[config.mk]
export PLATFORM = asap7
export DESIGN_NAME = shift_right_seq_flat
export DESIGN_NICKNAME = d
export VERILOG_FILES = /design/src/rtl/shift_right_seq_if.sv /design/src/rtl/shift_right_seq.sv /design/src/flat_wrapper.sv
export SDC_FILE = /design/constraint.sdc
export NUM_CORES = 1
export LEC_CHECK = 0
export ABC_AREA = 1
export BUFFER_PORTS_ARGS = -buffer_cell BUFx2_ASAP7_75t_R
export CAP_MARGIN = 20
export CORE_MARGIN = 1
export CORE_UTILIZATION = 55
export CORNER = TC
export DETAILED_ROUTE_END_ITERATION = 16
export PLACE_DENSITY = 0.84
export SETUP_SLACK_MARGIN = 2.0
export SYNTH_ARGS = -nofsm -noshare
export SYNTH_HDL_FRONTEND = slang
export SYNTH_SLANG_ARGS = --single-unit
[constraint.sdc]
# times in ps, capacitances in fF
create_clock -name clk -period 560 [get_ports clk]
set_input_delay 28 -clock clk [delete_from_list [all_inputs] [get_ports clk]]
set_output_delay 28 -clock clk [all_outputs]
set_load 1 [all_outputs]
[src/rtl/shift_right_seq_if.sv]
// Request/result bundle for the iterative right shifter.
// The execute-stage controller is the master; the shifter is the slave.
interface shift_right_seq_if #(
    parameter int unsigned WIDTH = 24
);
    logic             start;
    logic             arith;
    logic [WIDTH-1:0] tbsh;
    logic [WIDTH-1:0] s;
    logic             busy;
    logic             done;
    logic [WIDTH-1:0] sh;

    modport master (
        output start, arith, tbsh, s,
        input  busy, done, sh
    );

    modport slave (
        input  start, arith, tbsh, s,
        output busy, done, sh
    );
endinterface

[src/rtl/shift_right_seq.sv]
// Iterative logical/arithmetic right shifter.
// Moves one bit position per clock and signals completion with a one-cycle done pulse.
module shift_right_seq #(
    parameter int unsigned WIDTH = 24
) (
    input  logic                 clk,
    input  logic                 rst_n,
    shift_right_seq_if.slave     bus
);
    localparam int unsigned CNT_W = $clog2(WIDTH + 1);

    typedef enum logic [1:0] {
        IDLE  = 2'd0,
        SHIFT = 2'd1,
        DONE  = 2'd2
    } state_e;

    state_e           state_q, state_d;
    logic [WIDTH-1:0] work_q,  work_d;
    logic [CNT_W-1:0] cnt_q,   cnt_d;
    logic             fill_q,  fill_d;
    logic             busy_q,  busy_d;
    logic             done_q,  done_d;
    logic [CNT_W-1:0] amt_c;

    // Any amount of WIDTH or more saturates; all bits of s take part in the compare.
    assign amt_c = (bus.s >= WIDTH'(WIDTH)) ? CNT_W'(WIDTH) : CNT_W'(bus.s);

    always_ff @(posedge clk or negedge rst_n) begin
        if (!rst_n) begin
            state_q <= IDLE;
            work_q  <= '0;
            cnt_q   <= '0;
            fill_q  <= 1'b0;
            busy_q  <= 1'b0;
            done_q  <= 1'b0;
        end else begin
            state_q <= state_d;
            work_q  <= work_d;
            cnt_q   <= cnt_d;
            fill_q  <= fill_d;
            busy_q  <= busy_d;
            done_q  <= done_d;
        end
    end

    always_comb begin
        state_d = state_q;
        work_d  = work_q;
        cnt_d   = cnt_q;
        fill_d  = fill_q;
        unique case (state_q)
            IDLE: begin
                if (bus.start) begin
                    work_d  = bus.tbsh;
                    cnt_d   = amt_c;
                    fill_d  = bus.arith & bus.tbsh[WIDTH-1];
                    state_d = (amt_c == '0) ? DONE : SHIFT;
                end
            end
            SHIFT: begin
                work_d = {fill_q, work_q[WIDTH-1:1]};
                cnt_d  = cnt_q - CNT_W'(1);
                if (cnt_q == CNT_W'(1)) begin
                    state_d = DONE;
                end
            end
            DONE: begin
                state_d = IDLE;
            end
            default: begin
                state_d = IDLE;
            end
        endcase
        // Status flags are flopped alongside the state so they carry no input-to-output path.
        busy_d = (state_d == SHIFT);
        done_d = (state_d == DONE);
    end

    assign bus.busy = busy_q;
    assign bus.done = done_q;
    assign bus.sh   = work_q;
endmodule

[src/flat_wrapper.sv]
// flat-port wrapper written by rule: the top's interface ports become plain ports
module shift_right_seq_flat 
#(
    parameter int unsigned WIDTH = 24
)
  (clk, rst_n, bus_start, bus_arith, bus_tbsh, bus_s, bus_busy, bus_done, bus_sh);
  shift_right_seq_if #(.WIDTH(WIDTH)) bus_i ();
  input  logic clk;
  input  logic rst_n;
  input wire logic [$bits(bus_i.start)-1:0] bus_start;
  input wire logic [$bits(bus_i.arith)-1:0] bus_arith;
  input wire logic [$bits(bus_i.tbsh)-1:0] bus_tbsh;
  input wire logic [$bits(bus_i.s)-1:0] bus_s;
  output wire logic [$bits(bus_i.busy)-1:0] bus_busy;
  output wire logic [$bits(bus_i.done)-1:0] bus_done;
  output wire logic [$bits(bus_i.sh)-1:0] bus_sh;
  assign bus_i.start = bus_start;
  assign bus_i.arith = bus_arith;
  assign bus_i.tbsh = bus_tbsh;
  assign bus_i.s = bus_s;
  assign bus_busy = bus_i.busy;
  assign bus_done = bus_i.done;
  assign bus_sh = bus_i.sh;
  shift_right_seq #(.WIDTH(WIDTH)) u_core (.clk(clk), .rst_n(rst_n), .bus(bus_i));
endmodule
; Word-level counts from Yosys, hierarchy flattened
; Cells that the tools add are included.
[totals]
register_bits = 34
latch_bits = 0
mem_bits_rw = 0
mem_bits_ro = 0
output_inout_bits = 26
memories = 0
[op_classes]
add_sub_neg = 1
n_mul = 0
n_div = 0
magnitude_cmp = 1
n_eq_ne = 5
shift = 0
n_mux = 9
n_bitwise = 1
reduce_logical = 5
[ops]
columns = op, n
row1 = case mux 24 bit (2 select lines), 1
row2 = "greater-or-equal comparator 24 x 5 -> 1 bit, second input constant", 1
row3 = 2-to-1 mux 24 bit, 1
row4 = 2-to-1 mux 5 bit, 2
row5 = case mux 5 bit (2 select lines), 1
row6 = 2-to-1 mux 2 bit, 3
row7 = "== test 5 x 1 -> 1 bit, second input constant", 1
row8 = zero test 5 bit, 1
row9 = "subtractor 5 x 1 -> 5 bit, second input constant", 1
row10 = "== test 2 x 1 -> 1 bit, second input constant", 2
row11 = case mux 2 bit (2 select lines), 1
row12 = AND reduction 2 bit, 2
row13 = "== test 2 bit, second input constant", 1
row14 = zero test 2 bit, 1
row15 = "inequality test 2 bit, second input constant", 1
row16 = nonzero test 2 bit, 1
row17 = AND 1 bit, 1

; Depth between registers and ports, before layout
; Gate-level depths: netlist (run 1).
[logic_depth]
depth_word = 7
depth_mapped = 8
mapped_depth_nobuf = 8

; Least setup slack after synthesis (run 1)
; Ideal clock, no wire load.
[synth_timing]
path_kind = register to register
startpoint = register u_core.state_q[0]
endpoint = register u_core.work_q[1] (netlist: u_core.bus.sh[1])
setup_time_ps = 18.8
arrival_time_ps = 204.4
required_ps = 541.2
setup_slack_ps = 336.8
path_stages_with_launch = 7
cell_sequence = DFFASRHQNx1 > INVx5 > OAI21x1 > BUFx6f > BUFx12f > AOI22x1 > OA21x2
[synth_via]
elab_chain_cells = 3
elab_cells_between_ends = 6
classes_between = 2 x eq/ne / 1 x mux / 3 x reduce/logical
[synth_lines]
columns = element, line
row1 = from (decl), shift_right_seq.sv:18  ; state_e state_q, state_d;
row2 = from (signal assigned), shift_right_seq.sv:38  ; state_q <= state_d;
row3 = == test 2 x 1 -> 1 bit / zero test 2 bit (equally long branches), shift_right_seq.sv:52  ; unique case (state_q)
row4 = nonzero test 2 bit (no line) / inequality test 2 bit (equally long branches), --
row5 = AND reduction 2 bit (no line), --
row6 = to (signal assigned), shift_right_seq.sv:39  ; work_q <= work_d;
row7 = to (decl), shift_right_seq.sv:19  ; logic [WIDTH-1:0] work_q, work_d;
; Several ways; a longest one is shown, not always the timed one.
; A chain may end at the register's enable or synchronous reset.

; Worst setup path after layout (run 1)
[layout_timing]
startpoint = register u_core.state_q[0]
endpoint = register u_core.cnt_q[1]
[layout_via]
elab_chain_cells = 3
elab_cells_between_ends = 6
classes_between = 2 x eq/ne / 1 x mux / 3 x reduce/logical
[layout_lines]
columns = element, line
row1 = == test 2 x 1 -> 1 bit / zero test 2 bit (equally long branches), shift_right_seq.sv:52
row2 = nonzero test 2 bit (no line) / inequality test 2 bit (equally long branches), --
row3 = AND reduction 2 bit (no line), --
row4 = to (signal assigned), shift_right_seq.sv:40  ; cnt_q <= cnt_d;
row5 = to (decl), shift_right_seq.sv:20  ; logic [CNT_W-1:0] cnt_q, cnt_d;
; Several ways; a longest one is shown, not always the timed one.

==> metrics.md, run 1 <==
| Metric | Value |
|---|---|
| Die Span Y | a little over 9 µm |
| Cell-internal power | roughly 270 µW |
| Iter 0 DRT Violations | 60 |
| Clock root cell | BUFx2 |
| Port buffer count | slightly below 80 |
| Total grt overflow | 0 |
| I/O pin total | a little under 80 |
| Post-Syn Area | 27.5 µm² |
| Pwr Density | 11700 mW/mm² |
| Clock power share | 10.1% |
| Net Switching | roughly 150 µW |
| Via count | ~2200 |
| Ant diodes | 0 |
| Synth Instances | 194 |
| Clk slew on worst S/H paths | approximately 29 ps |
| Layout area overhead | 31.4% |
| Setup crit start kind | flop |
| Final WL | between 500 and 600 µm |
| Sw frac | 35.9% |
| DRC | 0 |
| Area occupied by multi-input gates | 12.4 µm² |
| Crit path DAT | around 380 ps |
| Avg Cell Area, Syn | 0.142 µm² |
| Yosys Warn Count | 1 |
| H-Tree Depth | 2 |
| DRT Pass-1 Iters | 3 |
| CP Class | reg2reg |
| Die X | 9.08 µm |
| First-pass GRT wire length | around 920 µm |
| Final Wtd Congestion | 0.530 |
| Final setup violation count | 0 |
| Max Cap Viol | 0 |
| Seq. cell area | 12.1 µm² |
| Max clock buf depth | 2 |
| Filler cell count | 269 |
| Vias in the first global route | 2197 |
| Largest net degree at the start of global routing | 33 |
| Cells after DPL | between 300 and 400 |
| Worst VDD drop | approximately 2600 µV |
| Final ANT Viol Nets | 0 |
| Pleak | 23.9 nW |
| Dpl hpwl | 422 µm |
| CP endpoint kind | flop |
| Status | finished clean |
| Vias per inst | 5.96 |
| Unrepaired setup endpoints after global routing | false |
| Clk_skew | 4.23 ps |
| CP max FO | 22 |
| Number of nets in the layout | between 300 and 400 |
| TritonCTS Buffers | 5 |
| Final Max Tran Viols | 0 |
| Total negative slack | 0 ps |
| Post-synthesis sequential area ratio | 44.0% |
| Most common cell after layout, fill and taps aside | BUFx2 |
| Starting Density | 58.1% |
| Share of synthesized registers carrying an async set or reset | 100% |
| Clock sink total | 32 |
| Final core occ | roughly three quarters |
| Most frequent cells in the layout | 92 x BUFx2, 32 x INVx1, 32 x DFFASRHQNx1, 32 x TIEHIx1, 26 x OA21x2 |
| Finished Layout Cells | around 360 |
| Clk Latency, worst-skew pair | between 40 and 50 ps |
| Drt wl/cell | about 1.5 µm |
| TritonCTS clock tree | done |
| Main flop type after synthesis | DFFASRHQNx1 |
| Logic pwr share | 56.1% |
| CP required | 590 ps |
| Tmin final | roughly 350 ps |
| Tcrit/Tclk final | 63.0% |
| Tot GR Track Use | under 10% |
| Worst-margin pin slew | 202 ps |
| Die ar. | 82.4 µm² |
| Hold Crit Class | in2reg |
| WHS | 1.94 ps |
| FP Rows | 25 |
| CORE AREA | about 47 µm² |
| Max Freq | 2830 MHz |
| Synth unique cells | 32 |
| Reg power frac | 33.8% |
| # resized after CTS | 0 |
| Synth Register Bits | 32 |
| Share of cells above drive strength 1 | 45.0% |
| Rel. slew slack | 37.0% |
| Final Hold Fails | 0 |
==> what timing repair did <==
action / CTS / global route
endpoints found under the hold margin: 14 / 0
setup buffers: 0 / 0
hold buffers: 10 / 0
==> worst max-delay path, cell delays in order (launching register included) <==
cell and delay (ps):
DFFASRHQNx1 90, INVx5 14, OAI21x1 93, INVx2 74, AND2x2 44, AOI22x1 13
==> sequential cells by signal, indices dropped and copies added, names as in the netlist <==
register / count
u_core.bus.done: 1
u_core.fill_q: 1
u_core.cnt_q: 5
u_core.state_q: 1
u_core.bus.sh: 24
==> power by group through the flow <==
stage | Clock (mW) | Combinational [mW] | Sequential [mW]
after floorplan | 0 | 0.200 | 0.142
after global placement | 0 | 0.232 | 0.144
after detailed placement | 0 | 0.236 | 0.145
after CTS | 0.0425 | 0.238 | 0.143
after global routing | 0.0448 | 0.248 | 0.145
final | 0.0426 | 0.237 | 0.143
==> metal layers <==
| metal | global-route usage (%) | wire length, µm | share of wire, % | vias to the layer above |
|---|---|---|---|---|
| M2 | 17.4 | 176 | 32 | 1105 |
| M3 | 17.7 | 261 | 48 | 166 |
| M5 | 4.00 | 34 | 6.2 | 0 |
| M4 | 4.71 | 77 | 14 | 40 |
| M7 | 0 | 0 | 0 | - |
| M1 | - | - | - | 840 |
| M6 | 0 | 0 | 0 | 0 |
==> final cells by class <==
| cell class | instances | share of cell area [%] |
|---|---|---|
| tap | 50 | 4.03 |
| multi-input combinational | 116 | 34.2 |
| clock buffer | 7 | 1.97 |
| tie | 32 | 3.87 |
| sequential | 32 | 33.5 |
| timing repair buffer | 87 | 17.5 |
| inverter | 37 | 4.92 |
==> kinds of logic (layout without fill, tap and decap cells) <==
| group | Yosys count | in the layout | synth area share, % |
|---|---|---|---|
| AO/OA/AOI/OAI | 73 | 73 | 28.9 |
| XOR/XNOR | 2 | 2 | 1.16 |
| buffers and inverters | 45 | 131 | 10.9 |
| flip-flops | 32 | 32 | 44.0 |
| other | 1 | 32 | 0.159 |
| AND/OR/NAND/NOR | 41 | 41 | 14.8 |
==> worst paths after layout <==
path | cells past startpoint | endpoint | from | slack, ps
setup reg to reg | 5 | u_core.cnt_q[1] | u_core.state_q[0] | 207
setup / recovery | 5 | u_core.cnt_q[1] | u_core.state_q[0] | 207
hold / removal | 3 | u_core.cnt_q[1] | bus_s[1] | 2
max in group asynchronous | 2 | u_core.bus.sh[21] | rst_n | 515
hold reg to reg | 1 | u_core.cnt_q[1] | u_core.cnt_q[1] | 67
min in group asynchronous | 2 | u_core.bus.sh[7] | rst_n | 12
==> cell usage after synthesis, types with 3 or more instances <==
master / number / area [µm²]
NAND2x1: 12 / 1.05
INVx1: 32 / 1.40
AND2x2: 3 / 0.262
AO21x1: 24 / 2.10
OAI21x1: 4 / 0.467
DFFASRHQNx1: 32 / 12.1
OA21x2: 26 / 2.65
OA22x2: 7 / 1.02
OR3x1: 4 / 0.350
AOI22x1: 9 / 1.31
NOR2x1: 13 / 1.14
==> per-stage QoR <==
stage	power [mW]	area [µm²]	setup slack, ps
floorplan	0.343	28.9	337
global placement	0.377	34.7	219
detailed placement	0.381	34.7	216
CTS	0.423	36.2	210
global route	0.437	36.2	197
finish	0.422	36.2	207
(Power assumes the default switching activity.)
==> run 2: changes to the inputs <==
--- a/config.mk
+++ b/config.mk
@@ -5,14 +5,14 @@
 export SDC_FILE = /design/constraint.sdc
 export NUM_CORES = 1
 export LEC_CHECK = 0
-export ABC_AREA = 1
+export ABC_AREA = 0
 export BUFFER_PORTS_ARGS = -buffer_cell BUFx2_ASAP7_75t_R
 export CAP_MARGIN = 20
 export CORE_MARGIN = 1
-export CORE_UTILIZATION = 55
+export CORE_UTILIZATION = 50
 export CORNER = TC
 export DETAILED_ROUTE_END_ITERATION = 16
-export PLACE_DENSITY = 0.84
+export PLACE_DENSITY = 0.78
 export SETUP_SLACK_MARGIN = 2.0
 export SYNTH_ARGS = -nofsm -noshare
 export SYNTH_HDL_FRONTEND = slang
==> constraint.sdc (replaced) <==
# times in ps, capacitances in fF
create_clock -name clk -period 340 [get_ports clk]
set_input_delay 17 -clock clk [delete_from_list [all_inputs] [get_ports clk]]
set_output_delay 17 -clock clk [all_outputs]
set_load 1 [all_outputs]
==> run 2 against run 1 <==
Effect of this change: clock power up 54%; combinational power up 35%; first-iteration DRC count down 17%; non-clock buffer count up 12; total power up 43%; cell count down 0.83%; via count up 5.6%; clock-buffer cell count unchanged; synthesized cell count down 7.7%; highest routed layer unchanged.
==> metrics.md, run 2 <==
| Metric | Value |
|---|---|
| Status | finished clean |
| Worst-margin pin slew | around 140 ps |
| Die X | 9.18 µm |
| Post-Syn Area | 25.8 µm² |
| Post-synthesis sequential area ratio | between 40% and 50% |
| Port buffer count | 77 |
| Most common cell after layout, fill and taps aside | BUFx2 |
| Area share of the largest cell type after synthesis | 47.0% |
| Total negative slack | 0 ps |
| Max Cap Viol | 0 |
| Ant diodes | 0 |
| Tot GR Track Use | 8.47% |
| Clock sink total | 32 |
| Most frequent cells in the layout | 100 x BUFx2, 34 x INVx1, 32 x DFFASRHQNx1, 32 x TIEHIx1, 30 x AO22x1 |
| Via count | 2271 |
| Final Hold Fails | 0 |
| Worst VDD drop | 4230 µV |
| Final ANT Viol Nets | 0 |
| # resized after CTS | 0 |
| First-pass GRT wire length | 933 µm |
| CP max FO | 24 |
| Crit path DAT | 298 ps |
| Vias per inst | around 6.3 |
| CORE AREA | between 50 and 60 µm² |
| Synth cell count leaders | 34 x INVx1, 32 x DFFASRHQNx1, 30 x AO22x1 |
| TritonCTS Buffers | 5 |
| Dpl hpwl | 432 µm |
| Yosys Warn Count | 1 |
| Most common cell in the synthesized netlist | INVx1 |
| DRC | 0 |
| Layout area overhead | 39.0% |
| Largest net degree at the start of global routing | 33 |
| Synth Register Bits | 32 |
| Setup ws final | 74.9 ps |
| Total grt overflow | 0 |
| FP Rows | 26 |
| Starting Density | 51.6% |
| Final Max Tran Viols | 0 |
| Synth Instances | 179 |
| Die Span Y | about 9.2 µm |
| Share of synthesized registers carrying an async set or reset | 100% |
| Synth unique cells | 23 |
| Main flop type after synthesis | DFFASRHQNx1 |
| Tcrit/Tclk final | 78.0% |
| Unrepaired setup endpoints after global routing | false |
| TritonCTS clock tree | done |
| Rel. slew slack | 56.9% |
| Die ar. | 84.3 µm² |
| Iter 0 DRT Violations | 50 |
| Max Freq | 3770 MHz |
| Hold Crit Class | in2async |
| Share of cells above drive strength 1 | 42.2% |
| Pleak | 22.8 nW |
| Number of nets in the layout | 358 |
| H-Tree Depth | 2 |
| Clk slew on worst S/H paths | 29 ps |
| Drt wl/cell | 1.59 µm |
| Hold Buf Count CTS | 7 |
| CP Class | reg2reg |
| Pre-CTS setup slack | 81.2 ps |
| Number of flip-flops under the largest register name | 24 |
| Clock root cell | BUFx2 |
| CP required | 373 ps |
| Postcts setup bufs | 0 |
| I/O pin total | around 80 |
| Final setup violation count | 0 |
| Clk Latency, worst-skew pair | 50 ps |
| Synth area leaders | DFFASRHQNx1 47%, AO22x1 15%, INVx1 5.8%, OA211x2 5.0%, NAND2x1 3.7% |
| Post-route cell area | between 30 and 40 µm² |
| CP endpoint kind | flop |
| Top cell type by total area after synthesis | DFFASRHQNx1 |
| Setup crit start kind | flop |
| Post-DP Area | 34.0 µm² |
| Max clock buf depth | 2 |
| DRT Pass-1 Iters | 2 |
| Final Wtd Congestion | 0.548 |
| Clk_skew | 4.45 ps |
| Avg Cell Area, Syn | between 0.1 and 0.15 µm² |
| Final core occ | 71.7% |
| Vias in the first global route | 2164 |
| Final WL | between 500 and 600 µm |
| Tmin final | 265 ps |
| Post-layout total power | 604 µW |
| Pwr Density | 16800 mW/mm² |
[run 2: changes by cell type after synthesis, sizes merged, moves of 6 or more]
cell | before | now
AO21 | 24 | 7
AO22 | 0 | 30
AOI22 | 9 | 0
NOR2 | 14 | 3
OA22 | 7 | 0
OR4 | 1 | 7
OA21 | 26 | 5
OA211 | 0 | 11
AOI21 | 2 | 8
[run 2: kinds of logic (layout without fill, tap and decap cells)]
group / Yosys count / count (layout) / share of synthesized area (%)
simple gates: 33 / 33 / 12.0
other cells: 1 / 32 / 0.169
flops: 32 / 32 / 47.0
buf+inv: 44 / 140 / 8.59
compound gates: 69 / 69 / 32.3
[run 2: critical path, cell delays in order, from the launching register on]
cell and delay (ps):
DFFASRHQNx1 91, BUFx3 46, OAI21x1 20, BUFx3 45
AO22x1 37
[run 2: through the flow]
| step | std cells | hold slack (ps) |
|---|---|---|
| final | 358 | 1.09 |
| after global routing | 358 | -0.0181 |
| after CTS | 348 | 0.0550 |
| after detailed placement | 334 | 44.6 |
| after global placement | 334 | 44.1 |
| after floorplan | 210 | -4.16 |
[run 2: final cells by class]
class,instances,area [µm²]
Sequential cell,32,12.1
Inverter,34,1.49
Tap cell,52,1.52
Clock buffer,7,0.642
Fill cell,280,14.2
Multi-Input combinational cell,102,11.4
Tie cell,32,1.40
Timing Repair Buffer,99,7.29
[run 2: power breakdown]
group	total (mW)	switching [mW]	internal [mW]
Clock	0.0656	0.0355	0.0301
Combinational	0.321	0.152	0.169
Sequential	0.217	0.0331	0.184
Total	0.604	0.220	0.383
[run 2: layer usage]
metal  track usage, %  up-vias  wire [µm]
M7                  0        -          0
M6                  0        0          0
M5               5.46        0         53
M4               2.44       60         59
M3               15.6      186        261
M2               18.4     1167        195
M1                  -      858          -
[run 2: path summary, 6_finish.rpt]
check | slack [ps] | from | cells after the start | endpoint
max | 75 | u_core.bus.done | 4 | u_core.bus.sh[4]
min | 1 | rst_n | 2 | u_core.bus.sh[20]
max reg2reg | 75 | u_core.bus.done | 4 | u_core.bus.sh[4]
min reg2reg | 56 | u_core.bus.sh[16] | 1 | u_core.bus.sh[16]
max in group asynchronous | 307 | rst_n | 2 | u_core.bus.sh[11]
min in group clk | 2 | bus_tbsh[4] | 3 | u_core.bus.sh[4]
==> run 3: changes to the inputs <==
--- a/config.mk
+++ b/config.mk
@@ -9,10 +9,10 @@
 export BUFFER_PORTS_ARGS = -buffer_cell BUFx2_ASAP7_75t_R
 export CAP_MARGIN = 20
 export CORE_MARGIN = 1
-export CORE_UTILIZATION = 50
+export CORE_UTILIZATION = 45
 export CORNER = TC
 export DETAILED_ROUTE_END_ITERATION = 16
-export PLACE_DENSITY = 0.78
+export PLACE_DENSITY = 0.74
 export SETUP_SLACK_MARGIN = 2.0
 export SYNTH_ARGS = -nofsm -noshare
 export SYNTH_HDL_FRONTEND = slang
==> constraint.sdc (replaced) <==
# times in ps, capacitances in fF
create_clock -name clk -period 230 [get_ports clk]
set_input_delay 11.5 -clock clk [delete_from_list [all_inputs] [get_ports clk]]
set_output_delay 11.5 -clock clk [all_outputs]
set_load 1 [all_outputs]
==> run 3 against run 2 <==
Effect of this change: register-to-register slack got worse by 67 ps; global-route usage decreased by 0.36 points; design area increased by 5.8%.
==> metrics.md, run 3 (synthesis gave the netlist of run 2 again) <==
| Metric | Value |
|---|---|
| Status | finished clean |
| TritonCTS Buffers | 5 |
| Number of flip-flops under the largest register name | 24 |
| Finished Layout Cells | 383 |
| CP max FO | 20 |
| Vias in the first global route | roughly 2300 |
| Die Span Y | 9.57 µm |
| Hold Crit Class | in2reg |
| Iter 0 DRT Violations | 27 |
| Vias per inst | 6.12 |
| Layout area overhead | 47.1% |
| Die X | around 9.6 µm |
| Die ar. | 91.6 µm² |
| Final Max Tran Viols | 0 |
| Worst VDD drop | approximately 5900 µV |
| Final Wtd Congestion | 0.521 |
| Tcrit/Tclk final | between 90% and 100% |
| I/O pin total | 78 |
| CP endpoint kind | flop |
| Total grt overflow | 0 |
| First-pass GRT wire length | 941 µm |
| WHS | 1.35 ps |
| Pleak | 25.9 nW |
| Rel. slew slack | 55.2% |
| Max clock buf depth | 2 |
| Largest net degree at the start of global routing | 33 |
| Setup crit start kind | flop |
| Cells after DPL | 342 |
| Number of nets in the layout | 380 |
| TritonCTS clock tree | done |
| Crit path DAT | 254 ps |
| Max Cap Viol | 0 |
| CORE AREA | 54.7 µm² |
| Via count | 2345 |
| Clock root cell | BUFx2 |
| CP required | 262 ps |
| Most frequent cells in the layout | 112 x BUFx2, 33 x INVx1, 32 x DFFASRHQNx1, 32 x TIEHIx1, 30 x AO22x1 |
| Max Freq | 4500 MHz |
| Final WL | 588 µm |
| Clk slew on worst S/H paths | 31 ps |
| DRT Pass-1 Iters | 4 |
| Most common cell after layout, fill and taps aside | BUFx2 |
| Starting Density | between 40% and 50% |
| CP Class | reg2reg |
| Ant diodes | 0 |
| FP Rows | 27 |
| H-Tree Depth | 2 |
| Final Hold Fails | 0 |
| Clock sink total | 32 |
| Pwr Density | 24300 mW/mm² |
| Clk_skew | between 4 and 5 ps |
| DRC | 0 |
| Tot GR Track Use | 8.10% |
| Clk Latency, worst-skew pair | 50 ps |
| Worst-margin pin slew | 143 ps |
| Final ANT Viol Nets | 0 |
| Final setup violation count | 0 |
| Tmin final | between 200 and 250 ps |
| Share of cells above drive strength 1 | roughly 47% |
| Dpl hpwl | about 450 µm |
| Unrepaired setup endpoints after global routing | false |
| Port buffer count | 77 |
| Drt wl/cell | roughly 1.5 µm |
==> run 3: cell types whose count changed in the layout (fill, tap and decap cells not counted), sizes merged <==
cell / previous run / this run
INV: 34 / 35
BUF: 106 / 128
==> run 3: layer usage <==
layer / routed length [µm] / vias to the layer above / track usage [%]
M4: 62 / 53 / 3.45
M6: 0 / 0 / 0
M5: 45 / 0 / 3.74
M1: - / 903 / -
M3: 284 / 162 / 16.7
M7: 0 / - / 0
M2: 196 / 1227 / 15.7
==> run 3: path summary, 6_finish.rpt <==
check / start / endpoint / slack (ps) / depth (start not counted)
worst max-delay path: u_core.state_q[0] / u_core.bus.sh[16] / 8 / 6
worst min-delay path: bus_start / u_core.cnt_q[3] / 1 / 3
worst max register to register: u_core.state_q[0] / u_core.bus.sh[16] / 8 / 6
worst min register to register: u_core.bus.sh[8] / u_core.bus.sh[8] / 57 / 1
max in group asynchronous: rst_n / u_core.bus.sh[15] / 184 / 3
min in group asynchronous: rst_n / u_core.bus.sh[21] / 10 / 3
==> run 3: where the power goes <==
group          internal (mW)  switching (mW)  leakage (nW)  total (mW)
logic                  0.270           0.231          19.6       0.501
registers              0.272          0.0473          5.50       0.319
clock network         0.0463          0.0558         0.793       0.102
total                  0.588           0.334          25.9       0.922
==> run 3: worst max-delay path: stages, from the launching register on <==
cell and delay [ps]:
DFFASRHQNx1 67, INVx2 20, NAND2x1 18, BUFx6f 29, NAND2x1 11, OA211x2 39
AOI21x1 13
==> run 3: per-stage QoR <==
stage | utilization (%) | power [mW] | instance area (µm²) | setup WS [ps] | setup TNS (ps)
2_1_floorplan | - | 0.672 | 27.2 | 3.48 | 0
4_1_cts | 68.7 | 0.922 | 37.6 | 5.95 | 0
6_report | 69.4 | 0.922 | 38.0 | 7.95 | 0
3_3_place_gp | 63.5 | 0.808 | 34.8 | -12.9 | -17.5
3_5_place_dp | 63.5 | 0.813 | 34.8 | -13.0 | -21.0
5_1_grt | 69.4 | 0.959 | 38.0 | 3.56 | 0
==> run 3: final cells by class <==
| cell class | count | area (µm²) |
|---|---|---|
| multi-input cells | 102 | 11.4 |
| clock buffers | 7 | 0.642 |
| fillers | 329 | 16.8 |
| well taps | 54 | 1.57 |
| flip-flops and latches | 32 | 12.1 |
| inverters | 34 | 1.50 |
| tie cells | 32 | 1.40 |
| clock inverters | 1 | 0.0729 |
| repair buffers | 121 | 9.21 |
==> run 3: repair_timing <==
action	CTS	global route
endpoints found under the setup margin	10	11
hold buffers	29	0
gates resized for setup	1	0
setup buffers	0	4
endpoints found under the hold margin	58	0
